==> src/rtl/ldr_pkg.sv <==
// ldr_pkg: definitions shared by the weight burst loader and the weight cache clients.
// Holds the default handshake widths and the loader FSM state encoding.
package ldr_pkg;

   localparam int LDR_ADDR_W = 19;
   localparam int LDR_CNT_W  = 11;
   localparam int LDR_DATA_W = 128;

   typedef enum logic [1:0] {
      LDR_IDLE  = 2'd0,
      LDR_GRANT = 2'd1,
      LDR_ISSUE = 2'd2,
      LDR_DRAIN = 2'd3
   } ldr_state_e;

endpackage

==> src/rtl/ldr_rr_arbiter.sv <==
// ldr_rr_arbiter: combinational round-robin pick.
// Ports:
//   req        in  NUM_CLIENTS  request vector
//   ptr        in  PTR_W        first client to consider (0..NUM_CLIENTS-1)
//   any_req    out 1            at least one request present
//   win_onehot out NUM_CLIENTS  one-hot winner (0 when no request)
//   win_idx    out PTR_W        index of the winner
module ldr_rr_arbiter
   import ldr_pkg::*;
#(
   parameter int NUM_CLIENTS = 3,
   parameter int PTR_W       = 2
) (
   input  logic [NUM_CLIENTS-1:0] req,
   input  logic [PTR_W-1:0]       ptr,
   output logic                   any_req,
   output logic [NUM_CLIENTS-1:0] win_onehot,
   output logic [PTR_W-1:0]       win_idx
);

   logic [2*NUM_CLIENTS-1:0] req2;
   logic [NUM_CLIENTS-1:0]   rot;
   logic [PTR_W-1:0]         off;
   logic [PTR_W:0]           sum;

   // Rotate so the pointer lands on bit 0, take the lowest set bit, then un-rotate.
   always_comb begin
      req2    = {req, req};
      rot     = req2[ptr +: NUM_CLIENTS];
      any_req = |req;
      off     = '0;
      for (int k = NUM_CLIENTS - 1; k >= 0; k--) begin
         if (rot[k]) off = PTR_W'(k);
      end
      sum = {1'b0, ptr} + {1'b0, off};
      if (sum >= (PTR_W + 1)'(NUM_CLIENTS)) sum = sum - (PTR_W + 1)'(NUM_CLIENTS);
      win_idx    = sum[PTR_W-1:0];
      win_onehot = any_req ? (NUM_CLIENTS'(1) << win_idx) : '0;
   end

endmodule

==> src/rtl/weight_burst_loader.sv <==
// weight_burst_loader: serves ldr_* burst reads from the weight caches out of the
// single-port weight SRAM. One burst at a time, round-robin between clients.
// Ports:
//   clk, rst_n     clock, asynchronous active-low reset
//   ldr_req        per-client request level
//   ldr_grant      one-hot single-cycle grant
//   ldr_base_addr  flattened per-client base word address
//   ldr_count      flattened per-client burst length (0 allowed)
//   ldr_valid      one-hot beat strobe to the granted client
//   ldr_data       shared beat data, holds between beats
//   ldr_done       one-hot end-of-burst pulse, coincident with the last beat
//   mem_en/addr    SRAM read request; mem_en only ever high while mem_gnt is high
//   mem_gnt        SRAM port available this cycle
//   mem_rdata      SRAM data, RD_LAT cycles after an accepted mem_en
module weight_burst_loader
   import ldr_pkg::*;
#(
   parameter int NUM_CLIENTS = 3,
   parameter int ADDR_W      = LDR_ADDR_W,
   parameter int CNT_W       = LDR_CNT_W,
   parameter int DATA_W      = LDR_DATA_W,
   parameter int RD_LAT      = 2
) (
   input  logic                          clk,
   input  logic                          rst_n,
   input  logic [NUM_CLIENTS-1:0]        ldr_req,
   output logic [NUM_CLIENTS-1:0]        ldr_grant,
   input  logic [NUM_CLIENTS*ADDR_W-1:0] ldr_base_addr,
   input  logic [NUM_CLIENTS*CNT_W-1:0]  ldr_count,
   output logic [NUM_CLIENTS-1:0]        ldr_valid,
   output logic [DATA_W-1:0]             ldr_data,
   output logic [NUM_CLIENTS-1:0]        ldr_done,
   output logic                          mem_en,
   output logic [ADDR_W-1:0]             mem_addr,
   input  logic                          mem_gnt,
   input  logic [DATA_W-1:0]             mem_rdata
);

   localparam int PTR_W = (NUM_CLIENTS > 1) ? $clog2(NUM_CLIENTS) : 1;

   ldr_state_e             state, state_nxt;
   logic [PTR_W-1:0]       rr_ptr, idx_r, win_idx;
   logic [NUM_CLIENTS-1:0] win_onehot, idx_oh;
   logic                   any_req;
   logic [ADDR_W-1:0]      addr_r;
   logic [CNT_W-1:0]       cnt_r, issue_cnt;
   logic                   last_issue, lst_p0, zero_p;
   logic [RD_LAT:1]        vld_p, lst_p;

   ldr_rr_arbiter #(
      .NUM_CLIENTS(NUM_CLIENTS),
      .PTR_W      (PTR_W)
   ) u_arb (
      .req       (ldr_req),
      .ptr       (rr_ptr),
      .any_req   (any_req),
      .win_onehot(win_onehot),
      .win_idx   (win_idx)
   );

   assign idx_oh   = NUM_CLIENTS'(1) << idx_r;
   assign mem_addr = addr_r;

   always_ff @(posedge clk or negedge rst_n) begin
      if (!rst_n) state <= LDR_IDLE;
      else        state <= state_nxt;
   end

   always_comb begin
      state_nxt = state;
      case (state)
         LDR_IDLE:  if (any_req) state_nxt = LDR_GRANT;
         LDR_GRANT: state_nxt = (cnt_r == '0) ? LDR_DRAIN : LDR_ISSUE;
         LDR_ISSUE: if (lst_p0) state_nxt = LDR_DRAIN;
         LDR_DRAIN: if (|ldr_done) state_nxt = LDR_IDLE;
         default:   state_nxt = LDR_IDLE;
      endcase
   end

   // Stage p0: read issue. mem_en is qualified by mem_gnt in the same cycle so a
   // withheld port never sees a request and the beat counter simply stalls.
   always_comb begin
      mem_en     = (state == LDR_ISSUE) && mem_gnt;
      last_issue = (issue_cnt + CNT_W'(1)) == cnt_r;
      lst_p0     = mem_en && last_issue;
   end

   always_ff @(posedge clk or negedge rst_n) begin
      if (!rst_n) begin
         rr_ptr    <= '0;
         idx_r     <= '0;
         addr_r    <= '0;
         cnt_r     <= '0;
         issue_cnt <= '0;
         zero_p    <= 1'b0;
         vld_p     <= '0;
         lst_p     <= '0;
         ldr_grant <= '0;
         ldr_valid <= '0;
         ldr_done  <= '0;
         ldr_data  <= '0;
      end else begin
         ldr_grant <= '0;
         if (state == LDR_IDLE && any_req) begin
            idx_r     <= win_idx;
            addr_r    <= ldr_base_addr[win_idx*ADDR_W +: ADDR_W];
            cnt_r     <= ldr_count[win_idx*CNT_W +: CNT_W];
            issue_cnt <= '0;
            ldr_grant <= win_onehot;
         end
         if (state == LDR_GRANT) begin
            rr_ptr <= (idx_r == PTR_W'(NUM_CLIENTS - 1)) ? '0 : idx_r + PTR_W'(1);
         end
         if (mem_en) begin
            addr_r    <= addr_r + ADDR_W'(1);
            issue_cnt <= issue_cnt + CNT_W'(1);
         end
         // Empty burst: no beat ever travels the pipe, so done is produced from the
         // grant cycle directly, two cycles after the grant pulse.
         zero_p <= (state == LDR_GRANT) && (cnt_r == '0);

         // Stages p1..pRD_LAT: {valid,last} track the SRAM read latency.
         vld_p[1] <= mem_en;
         lst_p[1] <= lst_p0;
         for (int k = RD_LAT; k >= 2; k--) begin
            vld_p[k] <= vld_p[k-1];
            lst_p[k] <= lst_p[k-1];
         end

         // Output stage: register the SRAM word alongside its strobes.
         ldr_valid <= '0;
         ldr_done  <= '0;
         if (vld_p[RD_LAT]) begin
            ldr_valid <= idx_oh;
            ldr_data  <= mem_rdata;
            if (lst_p[RD_LAT]) ldr_done <= idx_oh;
         end
         if (zero_p) ldr_done <= idx_oh;
      end
   end

endmodule
==> config.mk <==
export PLATFORM = ihp-sg13g2
export DESIGN_NAME = weight_burst_loader
export DESIGN_NICKNAME = d
export VERILOG_FILES = /design/src/rtl/ldr_pkg.sv /design/src/rtl/ldr_rr_arbiter.sv /design/src/rtl/weight_burst_loader.sv
export SDC_FILE = /design/constraint.sdc
export NUM_CORES = 1
export LEC_CHECK = 0
export ABC_AREA = 1
export BUFFER_PORTS_ARGS = -buffer_cell sg13g2_buf_2
export CAP_MARGIN = 20
export CORE_UTILIZATION = 35
export CTS_CLUSTER_DIAMETER = 40
export DETAILED_ROUTE_END_ITERATION = 8
export GPL_ROUTABILITY_DRIVEN = 0
export PLACE_DENSITY_LB_ADDON = 0.08
export SYNTH_ARGS = -nofsm -noshare
export SYNTH_HDL_FRONTEND = slang
export SYNTH_SLANG_ARGS = --single-unit
export TNS_END_PERCENT = 1
==> constraint.sdc <==
create_clock -name clk -period 2.25 [get_ports clk]
set_clock_uncertainty 0.05 [all_clocks]
set_input_delay 0.1125 -clock clk [delete_from_list [all_inputs] [get_ports clk]]
set_output_delay 0.1125 -clock clk [all_outputs]
set_load 0.01 [all_outputs]
## Yosys cells after proc, flatten, opt, wreduce, memory -nomap -nowiden

Cells that the tools add are included.

| operators by class | value |
|---|---|
| magnitude comparators | 1 |
| reduce and logical (&&, ||, !) cells | 10 |
| add/subtract/negate cells | 5 |
| muxes and demuxes | 20 |
| bitwise gates (word level) | 0 |
| equality and inequality tests | 8 |
| multiply operators | 2 |
| shift operators | 5 |
| divide/modulo/power cells | 0 |

Operator list:

| cell | number |
|---|---|
| 57-bit by 8-bit variable part select with 19-bit output | 1 |
| 19-bit 2-to-1 mux | 2 |
| 33-bit by 7-bit variable part select with 11-bit output | 1 |
| 11-bit 2-to-1 mux | 2 |
| 19-bit by 1-bit adder with 19-bit output, second input constant | 1 |
| 3-bit 2-to-1 mux | 6 |
| 2-bit 2-to-1 mux | 8 |
| 11-bit by 1-bit adder with 11-bit output, second input constant | 1 |
| 11-bit equality test | 1 |
| 11-bit zero test | 1 |
| 2-bit case mux with 4 select lines | 1 |
| 2-bit by 5-bit multiplier with 7-bit output, second input constant | 1 |
| 2-bit equality test, second input constant | 3 |
| 2-bit by 4-bit multiplier with 6-bit output, second input constant | 1 |
| 2-bit != test, second input constant | 3 |
| 3-bit OR reduction | 2 |
| 6-bit by 3-bit variable part select with 3-bit output | 1 |
| 1-bit by 2-bit << shifter with 3-bit output, first input constant | 2 |
| 1-bit logical AND | 4 |
| 2-bit by 2-bit adder with 3-bit output | 1 |
| 3-bit by 2-bit >= comparator with 1-bit output, second input constant | 1 |
| 3-bit AND reduction | 1 |
| 2-bit by 1-bit adder with 2-bit output, second input constant | 1 |
| 2-bit by 1-bit equality test with 1-bit output, second input constant | 1 |
| other kinds (4) | 4 |

| word-level totals | value |
|---|---|
| bits in latches | 0 |
| logic and storage cells | 64 |
| register bits | 189 |
| memories kept | 0 |
| bits of input ports | 224 |
| output and inout port bits | 157 |
| ROM bits | 0 |
| RAM bits | 0 |

## Depth between registers and ports, before layout

Gate-level depths: netlist of the first run.

| logic depth | value |
|---|---|
| depth after elaboration | 11 |
| mapped depth | 18 |
| depth with buffers taken out | 18 |

## Cells and area by module

Synthesis of the first run repeated with hierarchy kept, for this count alone.

| unflattened totals | value |
|---|---|
| cells, all modules | 754 |
| area, all modules | 15568.5 um2 |

By module, submodules not included:

| module | sequential area each (um2) | instances | cells an instance | area each (um2) |
|---|---|---|---|---|
| weight_burst_loader | 9258.9 | 1 | 703 | 15098.6 |
| ldr_rr_arbiter | 0.0 | 1 | 51 | 469.9 |

## Worst setup path before layout of the first run

No wires, ideal clock.

| path | value |
|---|---|
| path type | register -> register |
| from | register addr_r[0], in the netlist mem_addr[0] |
| to | register addr_r[18], in the netlist mem_addr[18] |
| path buffers | 0 |
| arrival time | 1.589 ns |
| data required time | 2.074 ns |
| slack | 0.484 ns |
| setup time | 0.126 ns |
| stages on the path, launching flop included | 12 |
| path through | dfrbpq_1 -> nand2_2 -> nor3_2 -> nand4_1 -> nor3_2 -> nand3_1 -> nor3_2 -> nand3_1 -> nor3_2 -> nand3_1 -> nand2_2 -> a21oi_2 |

| between the ends | value |
|---|---|
| longest elaborated chain between the ends | 2 |

Ends and longest elaborated chain:

| element | RTL line | text |
|---|---|---|
| start: declaration | weight_burst_loader.sv:45 | `logic [ADDR_W-1:0] addr_r;` |
| start signal: assignment | weight_burst_loader.sv:106 | `addr_r <= ldr_base_addr[win_idx*ADDR_W +: ADDR_W];` |
| start signal: assignment | weight_burst_loader.sv:115 | `addr_r <= addr_r + ADDR_W'(1);` |
| 19-bit by 1-bit adder with 19-bit output | weight_burst_loader.sv:115 |  |
| 19-bit 2-to-1 mux | weight_burst_loader.sv:114 | `if (mem_en) begin` |

Every way passes these cells.
A chain may end at the register's enable or synchronous reset.

## Final worst setup path of the first run

| path | value |
|---|---|
| from | register rr_ptr[0] |
| to | register addr_r[0], in the netlist mem_addr[0] |

| between the ends | value |
|---|---|
| longest elaborated chain between the ends | 11 |
| elaborated cells on any way between the ends | 12 |
| classes of those cells | add/sub (2); mul (1); order compare (1); shift (2); mux (6) |

Ends and longest elaborated chain:

| element | RTL line | text |
|---|---|---|
| start: declaration | weight_burst_loader.sv:42 | `logic [PTR_W-1:0] rr_ptr, idx_r, win_idx;` |
| start signal: assignment | weight_burst_loader.sv:112 | `rr_ptr <= (idx_r == PTR_W'(NUM_CLIENTS - 1)) ? '0 : idx_r + PTR_W'(1);` |
| 6-bit by 3-bit variable part select with 3-bit output | ldr_rr_arbiter.sv:29 | `rot = req2[ptr +: NUM_CLIENTS];` |
| 2-bit 2-to-1 mux (3 in series) | ldr_rr_arbiter.sv:33 | `if (rot[k]) off = PTR_W'(k);` |
| 2-bit by 2-bit adder with 3-bit output (*) | ldr_rr_arbiter.sv:35 | `sum = {1'b0, ptr} + {1'b0, off};` |
| 3-bit by 2-bit >= comparator with 1-bit output / 2-bit subtractor (equally long branches) | ldr_rr_arbiter.sv:36 | `if (sum >= (PTR_W + 1)'(NUM_CLIENTS)) sum = sum - (PTR_W + 1)'(NUM_CLIENTS);` |
| 2-bit 2-to-1 mux (*) | ldr_rr_arbiter.sv:36 |  |
| 2-bit by 5-bit multiplier with 7-bit output (*) | weight_burst_loader.sv:106 |  |
| 57-bit by 8-bit variable part select with 19-bit output (*) | weight_burst_loader.sv:106 |  |
| 19-bit 2-to-1 mux (*) | weight_burst_loader.sv:104 | `if (state == LDR_IDLE && any_req) begin` |
| 19-bit 2-to-1 mux (*) | weight_burst_loader.sv:114 |  |

Every way passes the cells marked *; elsewhere a longest branch is shown, timed or not. The select of a mux whose other input is x is not followed.

==> impl_metrics.toml, run 1 <==
[setup_path]
worst_path_max_delay_cell = "dlygate4sd3_1"
worstSetupEndpointType = "register"
criticalPathCategory = "reg2reg"
r2r-start = "rr_ptr[0]$_DFFE_PN0P_"
cp_cell_sequence = "inv_1 -> o21ai_1 -> nand2_1 -> o21ai_1 -> nand2_1 -> nand2_1 -> nand2b_1 -> nand2_2 -> buf_1 -> o21ai_1 -> o21ai_1 -> dlygate4sd3_1"
worstPathArrival_ps = 2220
crit_top_cell = "o21ai_1"
crit_start = "rr_ptr[0]$_DFFE_PN0P_"
slowest_delay_ps = 370
cp_max_fo = 8
required_ps = 2450
start_kind = "register"

[die]
ios = 381
num_rows = 55
dieArea_um2 = 59890
chipWidth_um = 244.7
core_um2 = 43510
die_y_um = 244.7
n_tap_cell = 0
start_util_pct = 35.38

[synthesis]
syn_inst = 762
synth_top_cell_by_area = "dfrbpq_1"
synth_area_per_cell_um2 = 20.20
yosys_most_used_dff = "dfrbpq_1"
yosysWarningCount = 1
ys_seq_area_share_pct = 60.14
ys_ff_latch = 189
yosysMostFrequentCell = "dfrbpq_1"
synth_nets = 986
synth_commonest_cells = "dfrbpq_1, mux2_1, nand2_1"
synth.area.top_cells = "dfrbpq_1, mux2_1, nand2_1"
synth_top_cell_area_share_pct = 60.14
synth_area_um2 = 15400
synth_cell_type_count = 30

[sta]
slew_headroom_pct = 83.97
setup_viol = 0
tns_ps = 0
finalCritPeriodShare_pct = 89.79
slew_viol_final = 0
drv_fanout = 1
whs_ps = 8.598
worst_slew_pin_slew_ps = 401.8
rsz0062_at_grt = "no"
fmax_mhz = 495.0
timing.final.hold_violations = 0
min_period_ps = 2020

[place]
dp_cells = 1189
hpwl_um = 31800
numPortBuffers = 380

[clock_network]
clk_pin_slew_ps = 30
cts_buffers = 49
cts_sinks = 189
htreeDepth = 5
clock_tree.buffer_depth = 3
cts_tree = "done"
clk_latency_ps = 370
root_buffer = "buf_8"

[outcome]
violations = "max-fanout violations"
outcome = "complete, but fails checks"

[grt]
grt_pass1_vias = 8640
antenna_found_initial = 0
grt_max_degree = 17
grt_usage_pct = 9.224
grt_overflow = 0
grt_pass1_wl_um = 63130

[detailed_routing]
metal4_length_um = 700
drc = 0
drt-metal2-wl_um = 21780
viasPerCell = 5.498
top_layer = "Metal4"
antenna_left = 0
metal3_length_um = 20200
drt_first_pass_iters = 4
drt_iter0_drc = 349
vias = 7922
wire_per_inst_um = 29.62
wl_um = 42680

[worst_hold_path]
min_path_type = "in2reg"
min-delay-start = "ldr_count[13]"

[cells_and_area]
antenna-diode-count = 0
area_growth_pct = 55.65
drive_above_1_share_pct = 31.30
fill_cells = 2262
utilization_pct = 55.08
layoutNonFillerInstCount = 1441
final_nets = 1664

[power]
p_per_area_nw_per_um2 = 642.0
power_mw = 15.38
irDropWorstVdd_mv = 7.762
leakage_nw = 1448

[run]
cap_violations = 0
## final cells by class
type,instances,area [um2],share of cell area (%)
multi-input combinational,494,5637,23.53
timing repair buffer,666,7327,30.57
clock inverter,3,16.33,0.06815
inverter,40,219.5,0.9162
clock buffer,49,1504,6.277
sequential,189,9259,38.64
## flip-flops by register name, summed over array words and instances (netlist names)
register	count
rr_ptr	2
ldr_data	128
mem_addr	19
cnt_r	11
zero_p	1
idx_r	2
ldr_grant	3
vld_p	2
ldr_done	3
ldr_valid	3
issue_cnt	11
state	2
lst_p	2
## routing by layer
layer | track usage (%) | up-vias
Metal1 | - | 4114
Metal2 | 21.97 | 3697
Metal3 | 15.38 | 111
Metal4 | 0.1680 | 0
Metal5 | 0 | -
## cells in the final DEF (no fill, tap or decap), types with 4 or more instances in the layout
master,Yosys,layout
a22oi_1,5,5
nand2_1,101,100
nor3_1,11,11
dfrbpq_1,189,189
o21ai_1,62,62
dlygate4sd3_1,0,197
nor2_1,39,38
nor3_2,4,4
buf_1,36,80
buf_16,0,16
mux2_1,128,128
inv_1,40,42
nand2b_1,9,9
xnor2_1,20,20
buf_2,3,389
nand3_1,16,16
a21o_1,4,4
a21oi_1,65,65
nor2b_1,6,6
buf_8,0,33
xor2_1,7,7
## metrics by stage
stage	worst slack (ps)	area, um2
after CTS	136.0	23930
after global placement	301.5	19190
after global routing	45.90	23960
after floorplan	484.5	15400
final	229.8	23960
after detailed placement	208.7	19190
## worst max-delay path, delay by kind of cell (launching register included)
kind | cells | cell delay, ps
DFF | 1 | 210
AOI/OAI and AO/OA | 4 | 490
buffers and inverters | 3 | 660
and+or+nand+nor | 5 | 480
## where the power goes
group / internal, mW / total [mW] / switching [mW]
clock network: 2.11 / 3.17 / 1.06
logic: 2.47 / 4.99 / 2.52
registers: 6.65 / 7.23 / 0.576
## final timing paths
path                                                  to  slack (ps)  depth (start not counted)
worst max register to register   mem_addr[0]$_DFFE_PN0P_         230                         12
max in group asynchronous       ldr_data[93]$_DFFE_PN0P_        1480                          4
worst min register to register        vld_p[2]$_DFF_PN0_         140                          0
worst max-delay path             mem_addr[0]$_DFFE_PN0P_         230                         12
worst min-delay path                cnt_r[2]$_DFFE_PN0P_           9                          5
min in group asynchronous           cnt_r[0]$_DFFE_PN0P_          80                          2
## kinds of logic (layout without fill, tap and decap cells)
kind of cell,Yosys count,after routing,synth area share [%]
muxes,128,128,15.09
buffers and inverters,79,758,3.288
DFF,189,189,60.14
and+or+nand+nor,201,201,10.58
xor gates and xnor gates,27,27,2.546
AOI/OAI and AO/OA,138,138,8.355
## what timing repair did
| item | in CTS | in global routing |
|---|---|---|
| endpoints found under the hold margin | 156 | 0 |
| resized for setup | 0 | 4 |
| setup endpoints to repair | 0 | 8 |
| setup buffers | 0 | 3 |
| hold buffers | 197 | 0 |
(Power assumes the default switching activity.)
==> inputs of run 2 (changes only) <==
==> constraint.sdc (replaced) <==
create_clock -name clk -period 2.25 [get_ports clk]
set_clock_uncertainty 0.05 [all_clocks]
set_input_delay 0.3375 -clock clk [delete_from_list [all_inputs] [get_ports clk]]
set_output_delay 0.3375 -clock clk [all_outputs]
set_load 0.01 [all_outputs]
==> run 2 against run 1 <==
The run still ends with max-fanout violations unresolved. Cell area fell by 13%. Hold slack improved by 99 ps. Sequential cell count did not move. Core utilization fell by 7.1 points. Critical path depth fell by 1.
==> impl_metrics.toml, run 2 (same netlist as run 1, synthesis figures left out) <==
[sta]
drv_fanout = 1
whs_ps = 107.7
timing.final.hold_violations = 0
slew_viol_final = 0
fmax_mhz = 493.6
rsz0062_at_grt = "no"
finalCritPeriodShare_pct = 90.05
min_period_ps = 2026
slew_headroom_pct = 86.91
setup_viol = 0
tns_ps = 0
worst_slack_ps = 223.9
worst_slew_pin_slew_ps = 328.2

[setup_path]
reg2reg_slack_ps = 220
criticalPathCategory = "reg2reg"
slowest_delay_ps = 250
start_kind = "register"
cp_cell_sequence = "nand2_2 -> nor3_2 -> nand4_1 -> nor3_2 -> nand3_1 -> nor3_2 -> nand3_1 -> nor3_2 -> nand3_1 -> nand2_2 -> a21oi_2"
path_depth = 11
required_ps = 2450
worstPathArrival_ps = 2230
critPathBufInv = 0
worstSetupEndpointType = "register"
cp_max_fo = 5
worst_path_max_delay_cell = "nand4_1"
crit_top_cell = "nor3_2"
crit_family = "simple AND/OR/NAND/NOR gates"
reg2regPathDepth = 11

[detailed_routing]
wire_per_inst_um = 31.30
metal4_length_um = 344
drt-metal2-wl_um = 18900
drt_first_pass_iters = 4
vias = 7041
viasPerCell = 5.628
drc = 0
antenna_left = 0
wl_um = 39160
metal3_length_um = 19910
drt_iter0_drc = 248

[cells_and_area]
final_nets = 1474
final_cell_mix = "buf_2, dfrbpq_1, mux2_1, nand2_1, buf_1"
utilization_pct = 47.95
register_area_um2 = 9259
largest_register = "ldr_data"
area_growth_pct = 35.52
largest_reg_flops = 128
layout_commonest_cell = "buf_2"
multi_input_comb_area_um2 = 5630
antenna-diode-count = 0
fill_cells = 2539
drive_above_1_share_pct = 36.61

[grt]
grt_overflow = 0
grt_usage_pct = 8.393
antenna_found_initial = 0
grt_pass1_wl_um = 57020
grt_max_degree = 17
grt_pass1_vias = 7863

[clock_network]
postCtsResizedCells = 0
cts_hold_buf = 0
cts_buffers = 49
clock_tree.buffer_depth = 3
cts_sinks = 189
cts_tree = "done"
cts_setup_buffers = 0
root_buffer = "buf_8"
htreeDepth = 5
clk_pin_slew_ps = 30
clk_latency_ps = 370

[die]
core_um2 = 43510
num_rows = 55
ios = 381
chipWidth_um = 244.7
n_tap_cell = 0
start_util_pct = 35.38
dieArea_um2 = 59890
die_y_um = 244.7

[worst_hold_path]
min_path_type = "in2reg"
hold_path_depth = 2

[run]
cap_violations = 0

[outcome]
violations = "max-fanout violations"
outcome = "complete, but fails checks"

[place]
hpwl_um = 31930
post-place-ws_ps = 218.7
numPortBuffers = 380

[power]
irDropWorstVdd_mv = 10.20
p_per_area_nw_per_um2 = 730.6
leakage_nw = 1561
power_mw = 15.24
[run 2: cell types whose count changed in the layout (fill, tap and decap cells not counted)]
cell	before	now
nor2_2	2	1
nor2_1	38	39
buf_8	33	37
buf_1	80	77
inv_2	1	0
dlygate4sd3_1	197	0
inv_1	42	43
nand2_1	100	101
nand2_2	3	2
buf_2	389	395
[run 2: final timing paths]
path                                               from                         to
max in group asynchronous                         rst_n   ldr_data[23]$_DFFE_PN0P_
worst min register to register       lst_p[1]$_DFF_PN0_         lst_p[2]$_DFF_PN0_
worst max register to register  mem_addr[0]$_DFFE_PN0P_   mem_addr[18]$_DFFE_PN0P_
min in group asynchronous                         rst_n  ldr_data[101]$_DFFE_PN0P_
worst min-delay path                      mem_rdata[65]   ldr_data[65]$_DFFE_PN0P_
worst max-delay path            mem_addr[0]$_DFFE_PN0P_   mem_addr[18]$_DFFE_PN0P_
[run 2: cell type report]
| class | count | area share (%) |
|---|---|---|
| multi-input combinational | 494 | 26.98 |
| inverter | 40 | 1.044 |
| sequential | 189 | 44.38 |
| clock buffer | 49 | 7.209 |
| clock inverter | 3 | 0.07827 |
| timing repair buffer | 476 | 20.31 |
[run 2: per-layer routing]
layer,track usage (%),part of all wire (%),up-vias
Metal5,0,0,-
Metal4,0,0.88,0
Metal1,-,-,3721
Metal2,18.51,48,3262
Metal3,15.28,51,58
[run 2: where the power goes]
part           internal [mW]  switching [mW]  total [mW]
registers               6.65           0.564        7.21
logic                   2.38            2.48        4.86
clock network           2.11            1.06        3.17
total                   11.1            4.10        15.2
[run 2: through the flow]
step / area [um2] / cells
after floorplan: 15400 / 762
after global placement: 19340 / 1199
after detailed placement: 19340 / 1199
after CTS: 20860 / 1251
after global routing: 20860 / 1251
final: 20860 / 1251
==> inputs of run 3 (changes only) <==
clock period = 1.7 ns   (was 2.25 ns; I/O delays follow)
==> run 3 against run 2 <==
The flow finishes with violations (max-fanout violations, negative setup slack). Sequential share of layout area shrank 4.1 points. Combinational power grew 59%. Count of clock-buffer cells in the layout is the same. Global-route usage grew 0.065 points. Cell area grew 10%. Non-clock buffer count grew 126. Largest cell class unchanged.
==> impl_metrics.toml, run 3 (same netlist as run 1, synthesis figures left out) <==
[detailed_routing]
drt_first_pass_iters = 4
wl_um = 40660
drc = 0
drt_iter0_drc = 301
wire_per_inst_um = 29.53
metal4_length_um = 241
vias = 7506
viasPerCell = 5.451
drt-metal2-wl_um = 20220
metal3_length_um = 20210
antenna_left = 0

[clock_network]
clk_pin_slew_ps = 30
clock_tree.buffer_depth = 3
cts_buffers = 49
root_buffer = "buf_8"
clk_latency_ps = 370
htreeDepth = 5
cts_sinks = 189
cts_tree = "done"

[outcome]
outcome = "complete, but fails checks"
violations = "max-fanout violations, negative setup slack"

[sta]
slew_headroom_pct = 88.11
slew_viol_final = 0
worst_slack_ps = -4.046
worst_slew_pin_slew_ps = 298.2
rsz0062_at_grt = "yes"
setup_viol = 2
finalCritPeriodShare_pct = 100.2
drv_fanout = 1
min_period_ps = 1704
fmax_mhz = 586.8
timing.final.hold_violations = 0

[die]
chipWidth_um = 244.7
die_y_um = 244.7
n_tap_cell = 0
num_rows = 55
ios = 381
start_util_pct = 35.38
core_um2 = 43510
dieArea_um2 = 59890

[grt]
grt_max_degree = 17
grt_usage_pct = 8.458
grt_pass1_vias = 8195
antenna_found_initial = 0
grt_pass1_wl_um = 57460
grt_overflow = 0

[cells_and_area]
utilization_pct = 52.79
antenna-diode-count = 0
fill_cells = 2381
layout_commonest_cell = "buf_2"
final_cell_mix = "buf_2, dfrbpq_1, mux2_1, buf_1, nand2_1"
largest_register = "ldr_data"
layoutNonFillerInstCount = 1377
largest_reg_flops = 128
drive_above_1_share_pct = 37.76
final_nets = 1600
area_growth_pct = 49.19
multi_input_comb_area_um2 = 5735
register_area_um2 = 9261

[setup_path]
cp_max_fo = 8
start_kind = "register"
required_ps = 1890
worstSetupEndpointType = "register"
reg2regPathDepth = 16
worstPathArrival_ps = 1890
criticalPathCategory = "reg2reg"

[worst_hold_path]
min_path_type = "in2reg"
hold_path_depth = 2

[place]
dp_cells = 1243
hpwl_um = 32160
numPortBuffers = 380

[power]
p_per_area_nw_per_um2 = 934.3
leakage_nw = 1481
irDropWorstVdd_mv = 16.24

[run]
cap_violations = 0
run 3: layout make-up:
cell class	count	area share [%]
clock buffers	49	6.549
flip-flops and latches	189	40.32
inverters	40	0.9874
clock inverters	3	0.07110
multi-input cells	494	24.97
repair buffers	602	27.10
run 3: per-stage QoR:
| step | power, mW | setup TNS, ps | hold WS, ps | instance area (um2) | setup WS [ps] |
|---|---|---|---|---|---|
| global placement | 16.58 | -590.2 | 134.6 | 19880 | -87.18 |
| detailed placement | 16.57 | -1454 | 134.2 | 19880 | -116.0 |
| finish | 21.46 | -7.803 | 26.05 | 22970 | -4.046 |
| CTS | 20.91 | 0 | 0.2182 | 22010 | 3.390 |
| global route | 22.59 | -3836 | 0.1123 | 22970 | -175.7 |
| floorplan | 13.10 | -113.3 | 133.6 | 15400 | -65.51 |
run 3: power breakdown:
group,switching [mW],total (mW),internal [mW]
logic,3.60,7.75,4.15
clock network,1.39,4.19,2.80
registers,0.719,9.52,8.80
total,5.71,21.5,15.8
run 3: repair_timing:
item / CTS / global route
hold buffers: 37 / 35
cloned: 0 / 0
setup buffers: 0 / 10
pin swaps: 1 / 21
hold endpoints to repair: 37 / 35
resized for setup: 2 / 48
setup endpoints to repair: 4 / 32
run 3: final timing paths:
check                                            to                   from  slack [ps]
max in group asynchronous  ldr_data[57]$_DFFE_PN0P_                  rst_n         960
max reg2reg                 mem_addr[6]$_DFFE_PN0P_  rr_ptr[0]$_DFFE_PN0P_          -4
max                         mem_addr[6]$_DFFE_PN0P_  rr_ptr[0]$_DFFE_PN0P_          -4
min reg2reg                      lst_p[2]$_DFF_PN0_     lst_p[1]$_DFF_PN0_         140
min in group asynchronous  mem_addr[14]$_DFFE_PN0P_                  rst_n         150
min                         ldr_data[3]$_DFFE_PN0P_           mem_rdata[3]          30
run 3: critical path, stage by stage, from the launching register on:
cell and delay [ps]:
dfrbpq_2 190, buf_8 80, nor2_2 60, a21oi_2 40
nand2_1 60, inv_2 30, o21ai_1 150, nor2_2 90
a21oi_2 80, buf_1 90, xor2_1 170, buf_8 130
buf_1 90, a21oi_1 40, o21ai_1 50, nand2b_1 80
a22oi_1 80
run 3: routing by layer:
| layer | global-route usage [%] | part of all wire, % | up-vias |
|---|---|---|---|
| Metal5 | 0 | 0 | - |
| Metal1 | - | - | 3972 |
| Metal3 | 15.39 | 50 | 54 |
| Metal2 | 18.67 | 50 | 3480 |
| Metal4 | 0 | 0.59 | 0 |
